<file path="src/rtl/apsr_cond_unit.sv">
// APSR NZCV flag register and Thumb ITSTATE with the execute-stage condition check.
// exec_en is combinational on the registered flags/ITSTATE and gates every flag write.
module apsr_cond_unit (
   input  logic       clk,
   input  logic       rst,
   input  logic       alu_neg,
   input  logic       alu_zero,
   input  logic       alu_c_out,
   input  logic       alu_ovfl,
   input  logic       nz_we,
   input  logic       c_we,
   input  logic       v_we,
   input  logic [3:0] instr_cond,
   input  logic       instr_valid,
   input  logic       instr_retire,
   input  logic       it_start,
   input  logic [3:0] it_firstcond,
   input  logic [3:0] it_mask,
   input  logic       itstate_load,
   input  logic [7:0] itstate_in,
   output logic [3:0] flags,
   output logic [7:0] itstate,
   output logic       in_it,
   output logic       exec_en
);

   localparam int unsigned FLAG_W = 4;
   localparam int unsigned IT_W   = 8;
   localparam int unsigned COND_W = 4;

   logic [FLAG_W-1:0] flags_q, flags_d;
   logic [IT_W-1:0]   itstate_q, itstate_d;
   logic [COND_W-1:0] eff_cond;
   logic              flag_n, flag_z, flag_c, flag_v;
   logic              cond_pass;

   assign flag_n = flags_q[3];
   assign flag_z = flags_q[2];
   assign flag_c = flags_q[1];
   assign flag_v = flags_q[0];

   assign in_it    = |itstate_q[3:0];
   assign eff_cond = in_it ? itstate_q[7:4] : instr_cond;

   // Condition evaluation on the architectural flags
   always_comb begin
      cond_pass = 1'b1;
      case (eff_cond)
         4'h0:    cond_pass = flag_z;
         4'h1:    cond_pass = ~flag_z;
         4'h2:    cond_pass = flag_c;
         4'h3:    cond_pass = ~flag_c;
         4'h4:    cond_pass = flag_n;
         4'h5:    cond_pass = ~flag_n;
         4'h6:    cond_pass = flag_v;
         4'h7:    cond_pass = ~flag_v;
         4'h8:    cond_pass = flag_c & ~flag_z;
         4'h9:    cond_pass = ~flag_c | flag_z;
         4'hA:    cond_pass = (flag_n == flag_v);
         4'hB:    cond_pass = (flag_n != flag_v);
         4'hC:    cond_pass = ~flag_z & (flag_n == flag_v);
         4'hD:    cond_pass = flag_z | (flag_n != flag_v);
         default: cond_pass = 1'b1;
      endcase
   end

   assign exec_en = instr_valid & cond_pass;

   always_comb begin
      flags_d = flags_q;
      if (exec_en && nz_we) begin
         flags_d[3] = alu_neg;
         flags_d[2] = alu_zero;
      end
      if (exec_en && c_we) flags_d[1] = alu_c_out;
      if (exec_en && v_we) flags_d[0] = alu_ovfl;
   end

   // ITSTATE: restore > IT start > advance on retire; advance ignores the condition result
   always_comb begin
      itstate_d = itstate_q;
      if (itstate_load) begin
         itstate_d = itstate_in;
      end else if (it_start) begin
         if (it_mask != 4'h0) itstate_d = {it_firstcond, it_mask};
         else                 itstate_d = IT_W'(0);
      end else if (instr_retire && in_it) begin
         if (itstate_q[2:0] == 3'b000) itstate_d = IT_W'(0);
         else                          itstate_d = {itstate_q[7:5], itstate_q[3:0], 1'b0};
      end
   end

   always_ff @(posedge clk or posedge rst) begin
      if (rst) begin
         flags_q   <= FLAG_W'(0);
         itstate_q <= IT_W'(0);
      end else begin
         flags_q   <= flags_d;
         itstate_q <= itstate_d;
      end
   end

   assign flags   = flags_q;
   assign itstate = itstate_q;

endmodule

</file>
<file path="config.mk">
export PLATFORM = ihp-sg13g2
export DESIGN_NAME = apsr_cond_unit
export DESIGN_NICKNAME = d
export VERILOG_FILES = /design/src/rtl/apsr_cond_unit.sv
export SDC_FILE = /design/constraint.sdc
export NUM_CORES = 1
export LEC_CHECK = 0
export BUFFER_PORTS_ARGS = -buffer_cell sg13g2_buf_2
export CORE_MARGIN = 20
export CORE_UTILIZATION = 30
export CTS_CLUSTER_SIZE = 4
export DETAILED_ROUTE_END_ITERATION = 6
export GPL_ROUTABILITY_DRIVEN = 0
export PLACE_DENSITY = 0.56
export SLEW_MARGIN = 10
export SYNTH_ARGS = -nofsm -noshare
export SYNTH_HDL_FRONTEND = slang
export SYNTH_SLANG_ARGS = --single-unit
</file>
<file path="constraint.sdc">
create_clock -name clk -period 2.2 [get_ports clk]
set_input_delay 0.22 -clock clk [delete_from_list [all_inputs] [get_ports clk]]
set_output_delay 0.22 -clock clk [all_outputs]
set_load 0.05 [all_outputs]
</file>
=== Yosys cells after proc, flatten, opt, wreduce, memory -nomap -nowiden ===
Index checks and enable logic that the tools add are counted.

* Bitwise operators: 9
* Equality and inequality tests: 15
* Mux-type cells: 7
* Reductions and logical operators: 11

{| class="wikitable"
|+ Operators by type and width
! kind !! count
|-
| two-way mux 8 bit || 5
|-
| equality test 4 bit, second input constant || 6
|-
| equality test 4 x 3 -> 1 bit, second input constant || 4
|-
| one-hot mux 1 bit (14 select lines) || 1
|-
| equality test 4 x 2 -> 1 bit, second input constant || 2
|-
| nonzero test 3 bit || 2
|-
| equality test 4 x 1 -> 1 bit, second input constant || 1
|-
| logical AND 1 bit || 4
|-
| zero test 4 bit || 1
|-
| two-way mux 4 bit || 1
|-
| NOT 1 bit || 4
|-
| nonzero test 4 bit || 1
|-
| OR reduction 4 bit || 1
|-
| AND 1 bit || 3
|-
| zero test 3 bit || 1
|-
| OR 1 bit || 2
|-
| AND reduction 2 bit || 1
|-
| equality test 1 bit || 1
|-
| inequality test 1 bit || 1
|}

* Bits in registers: 12
* Bits of input ports: 33

=== Depth between registers and ports, before layout ===
Gate-level depths: netlist (run 1).

* Depth in word-level cells: 6
* Gate-level depth with buffers: 6
* Mapped depth without buffers: 6

=== Worst setup path after synthesis (run 1) ===
No wires, ideal clock.

* Path kind: register to output
* Start point: reg itstate_q[1] (netlist: itstate[1])
* End point: out exec_en
* Path buffers: 0
* Required time: 1.980 ns
* Slack: 0.307 ns
* Arrival time: 1.673 ns
* Cell stages (with the launch flop): 7
* Cells stage by stage: dfrbpq_1 nor4_2 mux2_2 mux4_1 xor2_1 o21ai_1 a21oi_1

* Cells in the longest elaborated chain, start to end: 5
* Elaborated cells between the ends (all ways): 18
* Those cells by class: eq/ne (13); mux (2); bitwise (1); reduce/logical (2)

{| class="wikitable"
|+ RTL lines
! item !! line !! source
|-
| start, declared || 32 || <nowiki>logic [IT_W-1:0] itstate_q, itstate_d;</nowiki>
|-
| start signal, assigned || 99 || <nowiki>itstate_q <= itstate_d;</nowiki>
|-
| OR reduction 4 bit * || 42 || <nowiki>assign in_it = |itstate_q[3:0];</nowiki>
|-
| two-way mux 4 bit * || 43 || <nowiki>assign eff_cond = in_it ? itstate_q[7:4] : instr_cond;</nowiki>
|-
| equality test 4 bit, or another cell as far along || 48 || <nowiki>case (eff_cond)</nowiki>
|-
| one-hot mux 1 bit (14 select lines) * || 48 ||
|-
| AND 1 bit * || 67 || <nowiki>assign exec_en = instr_valid & cond_pass;</nowiki>
|-
| end, declared || 24 || <nowiki>output logic exec_en</nowiki>
|}

Every way passes the cells marked *; elsewhere a longest branch is shown, timed or not.

=== Final worst setup path (run 1) ===
Same ends and word-level chain as after synthesis.

==> results of run 1 <==
-- final cells by class --
class,count,area share (%)
clock buffers,3,2.19
inverters,4,1.10
multi-input cells,83,45.0
flip-flops and latches,12,29.6
repair buffers,49,22.1
-- power by group through the flow --
stage               Clock [mW]  Combinational [mW]  Sequential [mW]
global placement             0               0.363            0.403
CTS                     0.0993               0.365            0.402
finish                  0.0961               0.362            0.399
floorplan                    0               0.183            0.480
detailed placement           0               0.365            0.404
global route             0.108               0.386            0.407
-- worst reg2reg max path, delay by kind of cell, from the launching register on --
| kind | cells | stage delay, ns |
|---|---|---|
| muxes | 3 | 0.65 |
| and+or+nand+nor | 1 | 0.35 |
| xor gates and xnor gates | 1 | 0.18 |
| DFF | 1 | 0.22 |
| AOI/OAI and AO/OA | 1 | 0.17 |
-- state kept, by name, indices dropped and copies added (netlist names) --
signal   cells
flags        4
itstate      8
-- Yosys cell counts --
| library cell | instances |
|---|---|
| a22oi_1 | 8 |
| xor2_1 | 3 |
| nor3_1 | 2 |
| nor2_1 | 6 |
| or2_2 | 1 |
| mux2_1 | 7 |
| nor2b_1 | 3 |
| nand2_1 | 23 |
| buf_1 | 1 |
| nor4_1 | 1 |
| nand2b_1 | 4 |
| mux2_2 | 5 |
| nor4_2 | 1 |
| mux4_1 | 1 |
| dfrbpq_1 | 12 |
| a21oi_1 | 11 |
| or2_1 | 2 |
| o21ai_1 | 5 |
| inv_1 | 4 |
-- metrics by stage --
step / total power [mW] / utilization [%]
finish: 0.858 / 41.4
floorplan: 0.664 / -
detailed placement: 0.769 / 40.5
CTS: 0.866 / 41.4
global route: 0.901 / 41.4
global placement: 0.766 / 40.5
-- per-layer routing --
metal   wire length (µm)  vias to the layer above  part of all wire, %
Metal1                 -                      463                    -
Metal2              2100                      387                   53
Metal3              1780                       13                   45
Metal4                82                        0                  2.1
Metal5                 0                        -                    0
-- worst min path at each step --
stage / startpoint / endpoint / slack, ns / cells past startpoint
after global routing: itstate_in[0] / itstate[0] / 0.21 / 3
after CTS: itstate_in[0] / itstate[0] / 0.21 / 3
after detailed placement: itstate[5] / itstate[5] / 0.30 / 2
after floorplan: itstate_in[0] / itstate[0] / 0.32 / 2
after global placement: itstate[7] / itstate[7] / 0.30 / 2
final: itstate_in[0] / itstate[0] / 0.22 / 3
-- kinds of logic (layout without fill, tap and decap cells) --
kind of cell / after synthesis / in the layout
AND/OR/NAND/NOR: 43 / 43
AO/OA/AOI/OAI: 24 / 24
multiplexers: 13 / 13
flip-flops: 12 / 12
buffers and inverters: 5 / 56
XOR/XNOR: 3 / 3
==> results.toml, run 1 <==
[route]
via_per_inst = 5.72
detail-route-antenna-nets = 0
drc = 0
wirelength_um = 3960
detailroute.via_count = 863
routed_wire_length_per_instance_um = 26.2
detailedRoute.firstPassIterationCount = 4
initialDrtViolationCount = 47

[grt]
grt_pass1_vias = 923
maximum_number_of_pins_on_one_net_before_global_route_repair = 9
overflow_left_after_global_routing = 0
grt_util_metal3_pct = 7.56
antenna_found_initial = 0
grt_use_metal2_pct = 11.7
global_route.usage.total_pct = 4.68
busiest_layer = "Metal2"
grt_first_pass_wirelength_um = 6170
grtUsagemetal4_pct = 0

[cells_and_area]
most-common-layout-cells = "buf_2, nand2_1, dfrbpq_1"
final.fill_count = 323
antenna_cells = 0
mostFrequentLayoutCell = "buf_2"
layout.cells.non_filler = 151
area_delta_synth_final_pct = 31.5
ff_latch_area_um2 = 588
stdcell_area_um2 = 1990
multi_input_comb_area_um2 = 894
layout-drive-gt1-share_pct = 37.1
finish.net_count = 186

[synth]
net_count_after_synthesis = 133
yosys.area.top_type_share_pct = 38.9
synth_compound_area_share_pct = 15.3
synth_cells = 100
synth_comb_area_leader = "simple AND/OR/NAND/NOR gates"
synth.area.top_cells = "dfrbpq_1, nand2_1, mux2_1"
area_fraction_in_and_or_nand_and_nor_cells_after_synthesis_pct = 23.4
synth.area.mux_share_pct = 17.5
yosys_register_bits = 12
synth_area_per_cell_um2 = 15.1
synth_area_leader = "dfrbpq_1"
synth-xor-area-share_pct = 2.88
yosys_warnings = 1
synth.distinct_cells = 19
mappedNetlistArea_um2 = 1510
sequential_element_share_of_the_synthesized_area_pct = 38.9

[cts]
latest_clock_arrival_within_the_worst_skew_pair_ns = 0.17
cts-root-buf = "buf_4"
cts_inserted_buffers = 3
cts_tree = "built"
clock_sinks = 12
h-tree-depth = 1
clkTransAtPathRegs_ns = 0.05
cts_setup_buffers = 0
cts_buffer_depth = 2
cts-hold-fix-buffers = 0
cts.repair.resized = 0

[sta]
setup_tns_final_ns = 0
fanout_violations = 0
timing.slew.headroom_pct = 85.6
worst_clock_skew_ns = 0.00316
timing.final.setup_violations = 0
fin_hold_ws_ns = 0.218
post-route-period-util_pct = 88.7
setup_repair_after_global_routing_missed_its_margin = "false"
hold_viol_final = 0
finalWorstPathRequiredPeriod_ns = 1.95
timing.final.max_slew_violations = 0
max_slew.worst_pin.slew_ns = 0.362
fmax_ghz = 0.512
finalWorstSetupSlack_ns = 0.248

[pwr]
p_sw_share_pct = 34.3
power.density_cell_area_nw_per_um2 = 432
ir_worst_vdd_mv = 3.40
leakage_nw = 184
internal_power_mw = 0.563
seq_power_share_pct = 46.5
share_clk_of_total_power_pct = 11.2
combPwrFrac_pct = 42.3
power_switching_mw = 0.294

[outcome]
result_of_the_run = "complete, no violations"

[floorplanning]
core_um2 = 4800
die-height_um = 111
fp-row-count = 18
initial_core_util_pct = 31.5
die_width_um = 111
floorplan.die_area_um2 = 12300
io_pins = 47
floorplan.tapcells = 0

[placed_design]
hpwl_um = 3420
io_buffers = 46
preCtsSetupSlack_ns = 0.431
postPlaceCellArea_um2 = 1940
place_inst = 148

[critical_path]
crit_end = "exec_en"
crit_family = "multiplexers"
critical_path.max_fanout = 6
critPathCaptureType = "primary output"
cpMaxStageDelayCell = "nor4_2"
r2r_start = "itstate[1]"
timing.reg2reg.worst_path_depth = 6
regToRegEndpoint = "flags[2]"
timing.reg2reg.setup_slack_ns = 0.52
cp_num_buf_inv = 1
setup.worst_path.start = "itstate[1]"
slowest_delay_ns = 0.35
crit_cells = 7
critPathRequiredTime_ns = 1.98
crit_path_cell_trace = "nor4_2 > mux2_2 > mux4_1 > xor2_1 > o21ai_1 > a21oi_1 > buf_2"
timing.setup.critical_path_class = "reg -> out"
worstPathArrival_ns = 1.73
cp-start-kind = "flip-flop"

[worst_hold_path]
hp-class = "in -> reg"

[run]
timing.max_cap.violations = 0
No activity file was read; power rests on OpenSTA's default activity.
==> run 2, diff against run 1 <==
--- a/config.mk
+++ b/config.mk
@@ -6,6 +6,7 @@
 export NUM_CORES = 1
 export LEC_CHECK = 0
+export ABC_AREA = 1
 export BUFFER_PORTS_ARGS = -buffer_cell sg13g2_buf_2
-export CORE_MARGIN = 20
+export CORE_MARGIN = 24
 export CORE_UTILIZATION = 30
 export CTS_CLUSTER_SIZE = 4
==> constraint.sdc (replaced) <==
create_clock -name clk -period 2.2 [get_ports clk]
set_input_delay 0.22 -clock clk [delete_from_list [all_inputs] [get_ports clk]]
set_output_delay 0.22 -clock clk [all_outputs]
set_load 0.1 [all_outputs]
==> results.toml, run 2 <==
[cells_and_area]
area_delta_synth_final_pct = 31.5
finish.utilization_pct = 43.0
largest_register_ff_count = 8
layout-drive-gt1-share_pct = 32.1
stdcell_area_um2 = 1930
most-common-layout-cells = "buf_2, nand2_1, dfrbpq_1"
antenna_cells = 0
finish.net_count = 200
mostFrequentLayoutCell = "buf_2"

[placed_design]
preCtsSetupSlack_ns = 0.458
postPlaceCellArea_um2 = 1880
hpwl_um = 3450
io_buffers = 46

[cts]
cts-root-buf = "buf_4"
cts.repair.resized = 0
h-tree-depth = 1
cts_setup_buffers = 0
clkTransAtPathRegs_ns = 0.04
clock_sinks = 12
cts-hold-fix-buffers = 0
cts_tree = "built"
cts_inserted_buffers = 3
latest_clock_arrival_within_the_worst_skew_pair_ns = 0.17
cts_buffer_depth = 2

[critical_path]
slowest_delay_ns = 0.25
timing.reg2reg.setup_slack_ns = 0.65
critPathRequiredTime_ns = 1.98
timing.setup.critical_path_class = "reg -> out"
cpMaxStageDelayCell = "nand3_1"
worstPathArrival_ns = 1.71
timing.reg2reg.worst_path_depth = 11
regToRegEndpoint = "flags[3]"
crit_path_cell_trace = "nor2_2 > nand3_1 > o21ai_1 > nand3_1 > nand2_1 > xnor2_1 > nand2_2 > nand2_2 > and2_1 > buf_2"
critical_path.max_fanout = 8
cp-start-kind = "flip-flop"
crit_end = "exec_en"
r2r_start = "itstate[0]"
critPathCaptureType = "primary output"
setup.worst_path.start = "itstate[0]"

[grt]
global_route.usage.total_pct = 3.97
grt_pass1_vias = 977
overflow_left_after_global_routing = 0
grt_first_pass_wirelength_um = 6120
antenna_found_initial = 0
maximum_number_of_pins_on_one_net_before_global_route_repair = 9

[synth]
synthMostInstantiatedCell = "nand2_1"
synth_cells = 115
post_synth_most_frequent_cells = "nand2_1, dfrbpq_1, nand3_1"
net_count_after_synthesis = 148
mappedNetlistArea_um2 = 1460
yosys_register_bits = 12
yosys_warnings = 1
synth_area_leader = "dfrbpq_1"
synth_area_per_cell_um2 = 12.7
synth.area.top_cells = "dfrbpq_1, nand2_1, nand3_1"
sequential_element_share_of_the_synthesized_area_pct = 40.2
yosys.area.top_type_share_pct = 40.2
synth.distinct_cells = 22
ys_dominant_reg_cell = "dfrbpq_1"

[floorplanning]
io_pins = 47
core_um2 = 4470
initial_core_util_pct = 32.7
die-height_um = 118
floorplan.tapcells = 0
floorplan.die_area_um2 = 13900
die_width_um = 118
fp-row-count = 17

[route]
routed-wl-metal3_um = 1740
metal4_length_um = 45
via_per_inst = 5.35
routed_wire_length_per_instance_um = 24.0
detailedRoute.firstPassIterationCount = 4
initialDrtViolationCount = 42
detail-route-antenna-nets = 0
wirelength_metal2_um = 2170
wirelength_um = 3960
detailroute.via_count = 883
drc = 0

[pwr]
leakage_nw = 167
tot_pwr_mw = 0.936
power.density_cell_area_nw_per_um2 = 486
ir_worst_vdd_mv = 2.72

[sta]
finalWorstPathRequiredPeriod_ns = 1.93
finalWorstSetupSlack_ns = 0.274
worst_clock_skew_ns = 0.000410
hold_viol_final = 0
max_slew.worst_pin.slew_ns = 0.272
fanout_violations = 0
post-route-period-util_pct = 87.5
timing.final.max_slew_violations = 0
setup_repair_after_global_routing_missed_its_margin = "false"
setup_tns_final_ns = 0
fmax_ghz = 0.519
timing.slew.headroom_pct = 89.2
timing.final.setup_violations = 0

[outcome]
result_of_the_run = "complete, no violations"

[worst_hold_path]
hp-class = "in -> reg"

[run]
timing.max_cap.violations = 0
==> run 2: cell types whose count changed after synthesis, sizes merged, moves of 4 or more <==
cell / change
a22oi: -4
inv: +4
mux2: -12
nand2: +20
nand3: +10
nand4: +6
==> run 2: layout make-up <==
| cell class | count | area (µm²) |
|---|---|---|
| inverters | 8 | 43.5 |
| multi-input cells | 93 | 811 |
| clock buffers | 3 | 43.5 |
| repair buffers | 49 | 439 |
| flip-flops and latches | 12 | 588 |
| fillers | 296 | 2550 |
==> run 2: cell families (layout without fill, tap and decap cells) <==
group / count (synthesis) / in the layout / share of synthesized area, %
AOI/OAI and AO/OA: 16 / 16 / 10.6
buffers and inverters: 10 / 60 / 4.46
DFF: 12 / 12 / 40.2
xor gates and xnor gates: 3 / 3 / 2.97
and+or+nand+nor: 74 / 74 / 41.8
==> run 2: worst min path at each step <==
stage	from	slack, ns	cells after the start	end
floorplan	instr_valid	0.33	2	flags[0]
global placement	itstate[4]	0.30	2	itstate[4]
detailed placement	itstate[4]	0.30	2	itstate[4]
CTS	alu_zero	0.22	3	flags[2]
global route	alu_zero	0.23	3	flags[2]
finish	alu_zero	0.23	3	flags[2]
==> run 2: per-layer routing <==
layer,vias to the layer above,part of all wire [%],track usage (%)
Metal1,496,-,-
Metal2,374,55,9.70
Metal3,13,44,6.53
Metal4,0,1.1,0
Metal5,-,0,0
==> run 2: stage by stage <==
step | hold slack, ns | std cells
finish | 0.234 | 165
global route | 0.233 | 165
CTS | 0.224 | 165
detailed placement | 0.301 | 162
global placement | 0.299 | 162
floorplan | 0.329 | 115
==> run 2: critical path, delay by kind of cell (launching register included) <==
kind / cells / cell delay, ns
flip-flops: 1 / 0.21
AO/OA/AOI/OAI: 1 / 0.24
buffers and inverters: 1 / 0.21
XOR/XNOR: 1 / 0.10
AND/OR/NAND/NOR: 7 / 0.77
==> run 2: power by group <==
part	switching, mW	internal, mW
Combinational	0.331	0.113
Sequential	0.0357	0.363
Clock	0.0431	0.0501
